$ cat config.mk
export PLATFORM = asap7
export DESIGN_NAME = uart_echo_engine_flat
export DESIGN_NICKNAME = d
export VERILOG_FILES = /design/src/rtl/uart_echo_if.sv /design/src/rtl/uart_echo_engine.sv /design/src/flat_wrapper.sv
export SDC_FILE = /design/constraint.sdc
export NUM_CORES = 1
export LEC_CHECK = 0
export BUFFER_PORTS_ARGS = -buffer_cell BUFx2_ASAP7_75t_R
export CORE_MARGIN = 2
export CORE_UTILIZATION = 60
export CORNER = TC
export CTS_BUF_LIST = BUFx4_ASAP7_75t_R BUFx8_ASAP7_75t_R
export DETAILED_ROUTE_END_ITERATION = 8
export PLACE_DENSITY = 0.89
export SYNTH_ARGS = -nofsm -noshare
export SYNTH_HDL_FRONTEND = slang
export SYNTH_SLANG_ARGS = --single-unit
export TNS_END_PERCENT = 30
$ cat constraint.sdc
# times in ps, capacitances in fF
create_clock -name clk -period 1235 [get_ports clk]
set_input_delay 0 -clock clk [delete_from_list [all_inputs] [get_ports clk]]
set_output_delay 0 -clock clk [all_outputs]
set_load 1 [all_outputs]
$ cat src/rtl/uart_echo_if.sv
// uart_echo_if: UART-side handshake, transform control and status bundle for uart_echo_engine.
interface uart_echo_if #(
  parameter int unsigned DATA_W = 8,
  parameter int unsigned DEPTH  = 16
);
  localparam int unsigned LW = $clog2(DEPTH) + 1;

  logic [1:0]        mode;
  logic              rx_valid;
  logic [DATA_W-1:0] rx_data;
  logic              tx_busy;
  logic              tx_start;
  logic [DATA_W-1:0] tx_data;
  logic              clr;
  logic [LW-1:0]     rx_level;
  logic [LW-1:0]     tx_level;
  logic              overflow;
  logic [15:0]       drop_count;
  logic [15:0]       tx_count;

  // Board/UART side: drives receive strobes, busy and control.
  modport master (
    output mode, rx_valid, rx_data, tx_busy, clr,
    input  tx_start, tx_data, rx_level, tx_level, overflow, drop_count, tx_count
  );

  // Engine side.
  modport slave (
    input  mode, rx_valid, rx_data, tx_busy, clr,
    output tx_start, tx_data, rx_level, tx_level, overflow, drop_count, tx_count
  );
endinterface

$ cat src/rtl/uart_echo_engine.sv
// uart_echo_engine: RX FIFO -> transform -> TX FIFO -> UART start/busy handshake.
// Optional statistics counters enabled by defining UART_ECHO_STATS_EN.
module uart_echo_engine #(
  parameter int unsigned       DATA_W       = 8,
  parameter int unsigned       DEPTH        = 16,
  parameter logic [DATA_W-1:0] OFFSET       = DATA_W'(1),
  parameter logic [DATA_W-1:0] XOR_KEY      = DATA_W'(8'h20),
  parameter int unsigned       BUSY_TIMEOUT = 4
) (
  input logic             clk,
  input logic             rst,
  uart_echo_if.slave      bus
);

  localparam int unsigned AW = $clog2(DEPTH);
  localparam int unsigned LW = AW + 1;
  localparam int unsigned TW = $clog2(BUSY_TIMEOUT + 1);

  localparam logic [DATA_W-1:0] UP_LO   = DATA_W'(8'h41);
  localparam logic [DATA_W-1:0] UP_HI   = DATA_W'(8'h5A);
  localparam logic [DATA_W-1:0] LO_LO   = DATA_W'(8'h61);
  localparam logic [DATA_W-1:0] LO_HI   = DATA_W'(8'h7A);
  localparam logic [DATA_W-1:0] CASE_BIT = DATA_W'(8'h20);

  typedef enum logic [1:0] {IDLE, WAIT_BUSY, WAIT_DONE} state_e;

  logic [DATA_W-1:0] rx_mem [DEPTH];
  logic [DATA_W-1:0] tx_mem [DEPTH];

  logic [AW:0] rx_wr_q, rx_wr_d, rx_rd_q, rx_rd_d;
  logic [AW:0] tx_wr_q, tx_wr_d, tx_rd_q, tx_rd_d;
  logic [LW-1:0] rx_level_q, tx_level_q;
  logic        overflow_q;
  logic        tx_start_q;
  logic [DATA_W-1:0] tx_data_q;

  state_e      state_q, state_d;
  logic [TW-1:0] cnt_q, cnt_d;
  logic        issue;

  logic rx_full, rx_empty, tx_full, tx_empty;
  logic rx_push, drop, xfer;
  logic [DATA_W-1:0] rx_head, xf_data;

  assign rx_full  = (rx_wr_q[AW] != rx_rd_q[AW]) && (rx_wr_q[AW-1:0] == rx_rd_q[AW-1:0]);
  assign rx_empty = (rx_wr_q == rx_rd_q);
  assign tx_full  = (tx_wr_q[AW] != tx_rd_q[AW]) && (tx_wr_q[AW-1:0] == tx_rd_q[AW-1:0]);
  assign tx_empty = (tx_wr_q == tx_rd_q);

  assign rx_push = bus.rx_valid && !rx_full;
  assign drop    = bus.rx_valid && rx_full;
  assign xfer    = !rx_empty && !tx_full;
  assign rx_head = rx_mem[rx_rd_q[AW-1:0]];

  // Transform stage applied to the RX head in the transfer cycle.
  always_comb begin
    xf_data = rx_head;
    case (bus.mode)
      2'd0: xf_data = rx_head;
      2'd1: xf_data = rx_head + OFFSET;
      2'd2: xf_data = rx_head ^ XOR_KEY;
      default: begin
        if ((DATA_W == 8) &&
            (((rx_head >= UP_LO) && (rx_head <= UP_HI)) ||
             ((rx_head >= LO_LO) && (rx_head <= LO_HI)))) begin
          xf_data = rx_head ^ CASE_BIT;
        end
      end
    endcase
  end

  // Next pointer values for both FIFOs.
  always_comb begin
    rx_wr_d = rx_wr_q + LW'(rx_push);
    rx_rd_d = rx_rd_q + LW'(xfer);
    tx_wr_d = tx_wr_q + LW'(xfer);
    tx_rd_d = tx_rd_q + LW'(issue);
  end

  // FIFO storage; only pointers are reset.
  always_ff @(posedge clk) begin
    if (rx_push) rx_mem[rx_wr_q[AW-1:0]] <= bus.rx_data;
    if (xfer)    tx_mem[tx_wr_q[AW-1:0]] <= xf_data;
  end

  // Pointers, levels and sticky overflow.
  always_ff @(posedge clk) begin
    if (rst) begin
      rx_wr_q    <= '0;
      rx_rd_q    <= '0;
      tx_wr_q    <= '0;
      tx_rd_q    <= '0;
      rx_level_q <= '0;
      tx_level_q <= '0;
      overflow_q <= 1'b0;
    end else begin
      rx_wr_q    <= rx_wr_d;
      rx_rd_q    <= rx_rd_d;
      tx_wr_q    <= tx_wr_d;
      tx_rd_q    <= tx_rd_d;
      rx_level_q <= rx_wr_d - rx_rd_d;
      tx_level_q <= tx_wr_d - tx_rd_d;
      if (drop)         overflow_q <= 1'b1;
      else if (bus.clr) overflow_q <= 1'b0;
    end
  end

  // TX FSM state register and registered start/data outputs.
  always_ff @(posedge clk) begin
    if (rst) begin
      state_q    <= IDLE;
      cnt_q      <= '0;
      tx_start_q <= 1'b0;
      tx_data_q  <= '0;
    end else begin
      state_q    <= state_d;
      cnt_q      <= cnt_d;
      tx_start_q <= issue;
      if (issue) tx_data_q <= tx_mem[tx_rd_q[AW-1:0]];
    end
  end

  // TX FSM next state: issue a word, wait for busy to rise (with timeout), wait for it to fall.
  always_comb begin
    state_d = state_q;
    cnt_d   = cnt_q;
    issue   = 1'b0;
    case (state_q)
      IDLE: begin
        if (!tx_empty && !bus.tx_busy) begin
          issue   = 1'b1;
          state_d = WAIT_BUSY;
          cnt_d   = '0;
        end
      end
      WAIT_BUSY: begin
        if (bus.tx_busy) begin
          state_d = WAIT_DONE;
        end else if (cnt_q == TW'(BUSY_TIMEOUT - 1)) begin
          state_d = IDLE;
        end else begin
          cnt_d = cnt_q + TW'(1);
        end
      end
      WAIT_DONE: begin
        if (!bus.tx_busy) state_d = IDLE;
      end
      default: state_d = IDLE;
    endcase
  end

`ifdef UART_ECHO_STATS_EN
  logic [15:0] drop_cnt_q, tx_cnt_q;

  // Statistics: saturating drop count, wrapping start count; an event in a clr cycle wins.
  always_ff @(posedge clk) begin
    if (rst) begin
      drop_cnt_q <= '0;
      tx_cnt_q   <= '0;
    end else begin
      if (drop) begin
        if (bus.clr)                    drop_cnt_q <= 16'd1;
        else if (drop_cnt_q != 16'hFFFF) drop_cnt_q <= drop_cnt_q + 16'd1;
      end else if (bus.clr) begin
        drop_cnt_q <= '0;
      end
      if (issue) begin
        tx_cnt_q <= bus.clr ? 16'd1 : tx_cnt_q + 16'd1;
      end else if (bus.clr) begin
        tx_cnt_q <= '0;
      end
    end
  end

  assign bus.drop_count = drop_cnt_q;
  assign bus.tx_count   = tx_cnt_q;
`else
  assign bus.drop_count = 16'h0000;
  assign bus.tx_count   = 16'h0000;
`endif

  assign bus.rx_level = rx_level_q;
  assign bus.tx_level = tx_level_q;
  assign bus.overflow = overflow_q;
  assign bus.tx_start = tx_start_q;
  assign bus.tx_data  = tx_data_q;

endmodule

$ cat src/flat_wrapper.sv
// flat-port wrapper written by rule: the top's interface ports become plain ports
module uart_echo_engine_flat 
#(
  parameter int unsigned       DATA_W       = 8,
  parameter int unsigned       DEPTH        = 16,
  parameter logic [DATA_W-1:0] OFFSET       = DATA_W'(1),
  parameter logic [DATA_W-1:0] XOR_KEY      = DATA_W'(8'h20),
  parameter int unsigned       BUSY_TIMEOUT = 4
)
  (clk, rst, bus_mode, bus_rx_valid, bus_rx_data, bus_tx_busy, bus_clr, bus_tx_start, bus_tx_data, bus_rx_level, bus_tx_level, bus_overflow, bus_drop_count, bus_tx_count);
  uart_echo_if #(.DATA_W(DATA_W), .DEPTH(DEPTH)) bus_i ();
  input logic clk;
  input logic rst;
  input wire logic [$bits(bus_i.mode)-1:0] bus_mode;
  input wire logic [$bits(bus_i.rx_valid)-1:0] bus_rx_valid;
  input wire logic [$bits(bus_i.rx_data)-1:0] bus_rx_data;
  input wire logic [$bits(bus_i.tx_busy)-1:0] bus_tx_busy;
  input wire logic [$bits(bus_i.clr)-1:0] bus_clr;
  output wire logic [$bits(bus_i.tx_start)-1:0] bus_tx_start;
  output wire logic [$bits(bus_i.tx_data)-1:0] bus_tx_data;
  output wire logic [$bits(bus_i.rx_level)-1:0] bus_rx_level;
  output wire logic [$bits(bus_i.tx_level)-1:0] bus_tx_level;
  output wire logic [$bits(bus_i.overflow)-1:0] bus_overflow;
  output wire logic [$bits(bus_i.drop_count)-1:0] bus_drop_count;
  output wire logic [$bits(bus_i.tx_count)-1:0] bus_tx_count;
  assign bus_i.mode = bus_mode;
  assign bus_i.rx_valid = bus_rx_valid;
  assign bus_i.rx_data = bus_rx_data;
  assign bus_i.tx_busy = bus_tx_busy;
  assign bus_i.clr = bus_clr;
  assign bus_tx_start = bus_i.tx_start;
  assign bus_tx_data = bus_i.tx_data;
  assign bus_rx_level = bus_i.rx_level;
  assign bus_tx_level = bus_i.tx_level;
  assign bus_overflow = bus_i.overflow;
  assign bus_drop_count = bus_i.drop_count;
  assign bus_tx_count = bus_i.tx_count;
  uart_echo_engine #(.DATA_W(DATA_W), .DEPTH(DEPTH), .OFFSET(OFFSET), .XOR_KEY(XOR_KEY), .BUSY_TIMEOUT(BUSY_TIMEOUT)) u_core (.clk(clk), .rst(rst), .bus(bus_i));
endmodule
==> metrics.md, run 1 <==
| Metric | Value |
|---|---|
| Post_cts resized | `0` |
| Share of cells above drive strength 1 | `0.3385` |
| Post-Route WL | `4.320 mm` |
| Gate Count Post-Synth | `between 1500 and 2000` |
| Multi-input combinational cell area | `roughly 120 sq um` |
| Core ar. | `approximately 360 sq um` |
| Sequential fraction of the synthesis area | `0.3926` |
| Final Hold Fails | `0` |
| Core Util, Final | `0.6389` |
| VDD IR max | `2289 uV` |
| R2r worst-path depth | `9` |
| Worst endpoint data arrival time | `737 ps` |
| Ant diodes | `0` |
| Overall Global Routing Usage | `0.09466` |
| Worst-path clk slew | `16 ps` |
| Max incr delay on CP | `112 ps` |
| Largest net degree at the start of global routing | `112` |
| Crit-path max FO | `71` |
| Comb power frac | `0.422` |
| Most used cell, CP | `OA211x2` |
| CTS tree | `built` |
| Status | `completed` |
| Actual slew at the worst max-slew pin | `between 200 and 300 ps` |
| Chip width | `23.30 microns` |
| RSZ-0062 raised after global routing | `false` |
| CP max stage cell | `INVx1` |
| Max_slew headroom | `0.08085` |
| P per Cell Area | `5025 nW/um^2` |
| Net count, final | `about 1800` |
| Most frequent cells in the layout | `298 x DFFHQNx1, 270 x NAND2x1, 171 x OA21x2` |
| Max-Cap Viols | `0` |
| WP data required | `between 1000 and 1500 ps` |
| Setup TNS | `0 ps` |
| Switching share of power | `0.3394` |
| CP Class | `flip-flop to flip-flop` |
| Hold-critical path endpoint | `u_core.tx_mem[4][5]` |
| Hold Buf Count CTS | `59` |
| Min Tclk post-route | `653.6 ps` |
| ANT nets after route | `0` |
| Sequential Power Share | `0.376` |
| CTS max path bufs | `3` |
| DIE HEIGHT | `23.30 microns` |
| Slew Limit Fails | `0` |
| Clk sinks | `around 300` |
| Max Clk Rate | `roughly 1500 MHz` |
| Detailed Routing Iterations Pass 1 | `4` |
| Starting DRT DRC Count | `about 440` |
| Area Growth Syn to Fin | `3.848%` |
| R2R Path Start | `u_core.rx_rd_q[0]` |
| First-pass GRT wire length | `6.852 mm` |
| Post-synth ARST share | `0` |
| Pleak | `211.6 nW` |
| Top Ports | `between 60 and 70` |
| CP Capture Type | `flip-flop` |
| PortBufs | `34` |
| Total CTS buffers | `37` |
| DRC Markers | `0` |
| Root buffer cell | `BUFx4` |
| Syn Area/Cell | `0.1272 sq um` |
| Post-CTS setup buffer count | `0` |
| R2R Setup Slk | `581 ps` |
| Worst min path class | `input port to flip-flop` |
| Drt via density | `7.854` |
| Worst Path Buf+Inv | `2` |
| Crit Reg-Reg Endpoint | `u_core.tx_mem[13][5]` |
| Fin crit share | `0.5292` |
| Synth Cell Area | `between 200 and 250 sq um` |
| P_int | `slightly below 0.0008 W` |
| H-tree depth | `2` |
| Synth Register Bits | `around 300` |
| Highest routed layer | `M6` |
| Most common cell after layout, fill and taps aside | `DFFHQNx1` |
| Top delay family on crit path | `buffers and inverters` |
| DP Wirelength | `2.824 mm` |
| Register area | `87.83 sq um` |
| Worst-Skew Late Latency | `100 ps` |
| Hold path start | `bus_mode[1]` |
| # rows | `70` |
| GPL Wtd Cong | `0.5729` |
| Clock share of power | `0.202` |
| Startpoint types | `flip-flop` |
| Vias | `15160` |
| Setup Skew | `roughly 8.0 ps` |
| Vias in the first global route | `13650` |
| M2 Wirelength | `1.586 mm` |
| Netlist cell types | `46` |
| Sw Pwr | `0.0003959 W` |
| Starting Density | `0.6152` |
| Final setup fails | `0` |
| Gr ovfl total | `0` |
| Synth Warn # | `1` |
| DR WL M4 | `493 microns` |
| Worst path cell trace | `BUFx3 -> NAND2x1 -> OA211x2 -> OR3x1 -> OA211x2 -> AO21x1 -> INVx1 -> OR5x1 -> AND3x2` |
| Hold Path Stages | `6` |
| Top_reg_cell synth | `DFFHQNx1` |
| Fill count | `~1700` |
| Die area | `between 500 and 600 sq um` |
| Wire per inst | `2.238 microns` |
| M3 WL | `2.129 mm` |
| Worst setup path start | `u_core.rx_rd_q[0]` |
==> sequential cells by signal (all words and copies together) (netlist names), 3 cells and up <==
| signal | cells |
|---|---|
| u_core.bus.rx_level | 5 |
| u_core.bus.tx_data | 8 |
| u_core.bus.tx_level | 5 |
| u_core.cnt_q | 3 |
| u_core.rx_mem | 128 |
| u_core.rx_rd_q | 5 |
| u_core.rx_wr_q | 5 |
| u_core.tx_mem | 128 |
| u_core.tx_rd_q | 5 |
| u_core.tx_wr_q | 5 |
==> per-stage QoR <==
stage	cell area [sq um]	worst slack (ps)	hold slack (ps)	power, W	instances
5_1_grt	232.1	575.7	0.1879	0.001200	1930
3_3_place_gp	218.6	618.7	25.61	0.0009216	1810
4_1_cts	232.1	606.8	0.1034	0.001163	1930
3_5_place_dp	218.6	608.4	26.90	0.0009288	1810
6_report	232.1	581.4	2.001	0.001166	1930
2_1_floorplan	224.9	759.6	1.852	0.0009040	1788
==> synthesized netlist by cell type, types with 2 or more instances <==
master    number  area share
AO32x1         2      0.0010
BUFx2        133       0.043
NOR2x1       107       0.042
AO22x1        20       0.012
OR2x2          8      0.0031
DFFHQNx1     301        0.39
XNOR2x2       33       0.024
OA21x2       171       0.078
INVx2          2     0.00052
AO21x1       154       0.060
AND5x1         4      0.0021
AOI22x1       17       0.011
BUFx4f         3      0.0016
XNOR2x1        3      0.0023
OA211x2      103       0.054
AND4x1         4      0.0018
AND3x2        15      0.0068
INVx1        137       0.027
MAJx2          3      0.0018
OR3x1         56       0.022
XOR2x2        12      0.0086
BUFx3          7      0.0027
AND2x2        88       0.034
BUFx12f        6      0.0070
OR4x1          4      0.0018
NAND2x1      270        0.11
AOI21x1        4      0.0021
NOR3x2         2      0.0026
FAx1           4      0.0037
OR5x1         18      0.0094
BUFx6f         8      0.0052
OAI21x1       20       0.010
AND3x1        25      0.0098
==> layout make-up <==
class,instances,area share
Multi-Input combinational cell,1158,0.5003
Tie cell,32,0.006029
Tap cell,140,0.01759
Timing Repair Buffer,98,0.03134
Sequential cell,301,0.3783
Clock buffer,56,0.03718
Clock inverter,5,0.002575
Inverter,140,0.02669
==> per-layer routing <==
layer / GRT usage / vias to the layer above
M7: 0 / -
M6: 0 / 0
M5: 0.02050 / 3
M4: 0.02104 / 111
M3: 0.1942 / 1025
M2: 0.2227 / 8208
M1: - / 5812
==> cell families after synthesis <==
logic type,after synthesis,share of synthesized area
adders and majority gates,7,0.005414
xor gates and xnor gates,48,0.03463
other,1,0.0001957
buffers and inverters,297,0.08766
DFF,301,0.3926
AOI/OAI and AO/OA,499,0.2353
and+or+nand+nor,604,0.2441
==> how the worst max path moves through the flow <==
stage                                         to  slack (ps)  cells after the start
after floorplan           u_core.bus.tx_level[4]         760                     13
after global placement    u_core.bus.tx_level[4]         619                     12
after detailed placement  u_core.bus.tx_level[4]         608                     12
after CTS                 u_core.bus.tx_level[4]         607                     12
after global routing      u_core.bus.tx_level[4]         576                     12
final                       u_core.tx_mem[13][5]         581                      9
==> power by group through the flow <==
| stage | sequential, W | combinational, W | clock [W] |
|---|---|---|---|
| after floorplan | 0.000439 | 0.000465 | 0 |
| after global placement | 0.000447 | 0.000475 | 0 |
| after detailed placement | 0.000448 | 0.000481 | 0 |
| after CTS | 0.000439 | 0.000487 | 0.000236 |
| after global routing | 0.000442 | 0.000511 | 0.000247 |
| final | 0.000439 | 0.000492 | 0.000236 |
==> worst register-to-register path, delay by kind of cell (launching register included) <==
| kind | cells | stage delay (ps) |
|---|---|---|
| AOI/OAI and AO/OA | 3 | 169 |
| buffers and inverters | 2 | 220 |
| DFF | 1 | 94 |
| and+or+nand+nor | 4 | 155 |
Note: power is estimated with default switching activity, not from simulation.
==> inputs of run 2 (changes only) <==
--- a/config.mk
+++ b/config.mk
@@ -5,6 +5,7 @@
 export SDC_FILE = /design/constraint.sdc
 export NUM_CORES = 1
 export LEC_CHECK = 0
+export ABC_AREA = 1
 export BUFFER_PORTS_ARGS = -buffer_cell BUFx2_ASAP7_75t_R
 export CORE_MARGIN = 2
 export CORE_UTILIZATION = 60
==> constraint.sdc (replaced) <==
# times in ps, capacitances in fF
create_clock -name clk -period 630 [get_ports clk]
set_input_delay 0 -clock clk [delete_from_list [all_inputs] [get_ports clk]]
set_output_delay 0 -clock clk [all_outputs]
set_load 1 [all_outputs]
==> run 2 against run 1 <==
Die area grew 1.4%; fmax grew 21%; combinational power grew 110%; critical endpoint is now u_core.tx_mem[9][5]; global-route usage shrank 0.14 points; sequential power grew 94%; via count shrank 1.8%; final cell count grew 3.1%; wire length shrank 0.25%.
==> metrics.md, run 2 <==
| Metric | Value |
|---|---|
| Post-CTS setup buffer count | `0 (unchanged)` |
| DP Wirelength | `2.890 mm (+2.4%)` |
| Ant diodes | `0 (unchanged)` |
| Largest cells by area after synthesis | `DFFHQNx1 39%, AOI21x1 10%, AO21x1 9.7%` |
| Wire per inst | `2.166 microns (-3.2%)` |
| H-tree depth | `2 (unchanged)` |
| Slew Limit Fails | `0 (unchanged)` |
| Vias | `14890 (-1.8%)` |
| Top cells by count, synth | `301 x DFFHQNx1, 251 x AO21x1, 206 x NOR2x1, 200 x AOI21x1, 149 x INVx1` |
| Overall Global Routing Usage | `0.09324 (-0.001419)` |
| GPL Wtd Cong | `0.5549 (-3.1%)` |
| Gate Count Post-Synth | `1799 (+2.4%)` |
| Syn Area/Cell | `0.1264 sq um (-0.66%)` |
| Worst-Skew Late Latency | `98 ps (-2 ps)` |
| CP Capture Type | `flip-flop` |
| CTS max path bufs | `3 (unchanged)` |
| Post-Route WL | `4.309 mm (-0.25%)` |
| Synth area leader | `DFFHQNx1` |
| Min Tclk post-route | `539.6 ps (-114.0 ps)` |
| Fill count | `1733 (+2.4%)` |
| Setup Skew | `8.261 ps (+0.2213 ps)` |
| R2r worst-path depth | `13 (+4)` |
| Worst path cell trace | `BUFx10 -> NAND2x1 -> AOI21x1 -> AOI21x1 -> NAND2x1 -> NAND2x1 -> NAND2x2 -> NOR2x2 -> AOI21x1 -> NAND2x1 -> OAI21x1 -> AOI21x1 -> AOI21x1` |
| Setup TNS | `0 ps (unchanged)` |
| DIE HEIGHT | `23.47 microns (+0.70%)` |
| PortBufs | `34 (unchanged)` |
| Worst hold margin | `2.154 ps (+0.1535 ps)` |
| Top delay family on crit path | `compound AO/OA/AOI/OAI gates` |
| Dpl cell area | `223.0 sq um (+2.0%)` |
| Status | `completed` |
| Synth Cell Area | `227.4 sq um (+1.7%)` |
| Hold Path Stages | `5 (-1)` |
| Startpoint types | `flip-flop` |
| Post-synth ARST share | `0 (unchanged)` |
| Starting Density | `0.6118 (-0.003418)` |
| CP Class | `flip-flop to flip-flop` |
| Net count, final | `1840 (+3.0%)` |
| Max Clk Rate | `1853 MHz (+21%)` |
| Worst endpoint data arrival time | `623 ps (-113 ps)` |
| Synth Warn # | `1 (unchanged)` |
| Top_reg_cell synth | `DFFHQNx1` |
| Detailed Routing Iterations Pass 1 | `4 (unchanged)` |
| Gr ovfl total | `0 (unchanged)` |
| Drt via density | `7.487 (-4.7%)` |
| Die area | `550.7 sq um (+1.4%)` |
| Cell count along the critical path | `13 (+4)` |
| CP max stage cell | `DFFHQNx3` |
| Share of cells above drive strength 1 | `0.2290 (-0.1095)` |
| RSZ-0062 raised after global routing | `false` |
| Worst-path clk slew | `17 ps (about the same)` |
| Top-count cell post-synth | `DFFHQNx1` |
| Max-Cap Viols | `0 (unchanged)` |
| First-pass GRT wire length | `6.966 mm (+1.7%)` |
| CTS tree | `built` |
| Most frequent cells in the layout | `298 x DFFHQNx1, 251 x AO21x1, 206 x NOR2x1` |
| Actual slew at the worst max-slew pin | `261.0 ps (-33.12 ps)` |
| WP data required | `714 ps (-604 ps)` |
| Final Hold Fails | `0 (unchanged)` |
| Max_slew headroom | `0.1843 (+0.1035)` |
| Top-area cell type share of the netlist area | `0.3860 (-0.006622)` |
| Max incr delay on CP | `113 ps (about the same)` |
| Chip width | `23.47 microns (+0.70%)` |
| Crit-path max FO | `64 (-9.9%)` |
| Area Growth Syn to Fin | `4.104%` |
| Largest net degree at the start of global routing | `65 (-42%)` |
| Sequential fraction of the synthesis area | `0.3860 (-0.006622)` |
| ANT nets after route | `0 (unchanged)` |
| Final setup fails | `0 (unchanged)` |
| VDD IR max | `3907 uV (+71%)` |
| Core ar. | `371.6 sq um (+2.3%)` |
| Clk sinks | `301 (unchanged)` |
| Root buffer cell | `BUFx4` |
| Most used cell, CP | `AOI21x1` |
| DRC Markers | `0 (unchanged)` |
| Vias in the first global route | `13890 (+1.8%)` |
| Worst min path class | `input port to flip-flop` |
| P per Cell Area | `9964 nW/um^2 (+98%)` |
| Synth Register Bits | `301 (unchanged)` |
| Starting DRT DRC Count | `233 (-46%)` |
| Total CTS buffers | `36 (-2.7%)` |
| Finished Cell Area | `236.7 sq um (+2.0%)` |
| # rows | `71 (+1.4%)` |
| Top Ports | `67 (unchanged)` |
| Netlist cell types | `32 (-30%)` |
| Pleak | `215.7 nW (+1.9%)` |
| Worst Path Buf+Inv | `1 (-1)` |
| Total Power | `0.002358 W (+100%)` |
| Most common cell after layout, fill and taps aside | `DFFHQNx1` |
| Fin crit share | `0.8565 (+0.3273)` |
==> run 2: cell types whose count changed in the layout (fill, tap and decap cells not counted), moves of 15 or more <==
| cell | change |
|---|---|
| XOR2x2 | +19 |
| OA211x2 | -81 |
| AND3x2 | -15 |
| OR3x1 | -23 |
| XNOR2x2 | -27 |
| AND2x2 | +15 |
| OA21x2 | -110 |
| NAND2x1 | -127 |
| AO21x1 | +97 |
| AO22x1 | -20 |
| OAI21x1 | +51 |
| AOI21x1 | +196 |
| NOR2x1 | +99 |
| OR5x1 | -18 |
==> run 2: worst reg2reg max path, stage delays in order (launching register included) <==
cell and delay (ps):
DFFHQNx3 113, BUFx10 59, NAND2x1 69, AOI21x1 17, AOI21x1 24, NAND2x1 16, NAND2x1 25, NAND2x2 25
NOR2x2 15, AOI21x1 16, NAND2x1 17, OAI21x1 15, AOI21x1 87, AOI21x1 29
==> run 2: path summary, 6_finish.rpt <==
path / start / end / slack [ps]
setup / recovery: u_core.rx_rd_q[0] / u_core.tx_mem[9][5] / 90
hold / removal: bus_rx_data[5] / u_core.rx_mem[4][5] / 2
setup reg to reg: u_core.rx_rd_q[0] / u_core.tx_mem[9][5] / 90
hold reg to reg: u_core.tx_mem[10][4] / u_core.tx_mem[10][4] / 63
==> run 2: repair_timing <==
item | 4_1_cts | 5_1_grt
gates resized for setup | 0 | 0
endpoints found under the hold margin | 161 | 0
hold buffers | 57 | 0
==> run 2: final cells by class <==
type	count	area, sq um	area share
Clock inverter	6	0.4228	0.001786
Multi-Input combinational cell	1191	118.9	0.5025
Sequential cell	301	87.83	0.3711
Timing Repair Buffer	101	7.625	0.03221
Tap cell	142	4.141	0.01749
Inverter	158	7.217	0.03049
Tie cell	32	1.400	0.005913
Clock buffer	58	9.127	0.03856
==> run 2: layer usage <==
metal | vias up | track usage | part of all wire | wire length (microns)
M2 | 8106 | 0.2112 | 0.36 | 1555
M7 | - | 0 | 0 | 0
M3 | 843 | 0.2053 | 0.52 | 2249
M1 | 5821 | - | - | -
M6 | 0 | 0 | 0 | 0
M4 | 122 | 0.01562 | 0.094 | 406
M5 | 0 | 0.01624 | 0.023 | 97
==> run 2: where the power goes <==
group	internal (W)	leakage, nW	total [W]	switching, W
Combinational	0.000405	137	0.00103	0.000625
Clock	0.000277	12.6	0.000478	0.000202
Sequential	0.000765	66.3	0.000850	0.0000847
Total	0.00145	216	0.00236	0.000912
==> run 2: metrics by stage <==
stage,setup slack (ps),utilization,std cells
2_1_floorplan,191.0,-,1830
3_3_place_gp,121.6,0.6001,1868
3_5_place_dp,110.0,0.6001,1868
4_1_cts,100.1,0.6369,1989
5_1_grt,68.99,0.6369,1989
6_report,90.43,0.6369,1989
==> run 2: cell families after synthesis <==
kind of cell	synth area share
DFF	0.3860
AOI/OAI and AO/OA	0.2768
xor gates and xnor gates	0.02610
and+or+nand+nor	0.2166
other	0.0001924
adders and majority gates	0.003591
buffers and inverters	0.09067
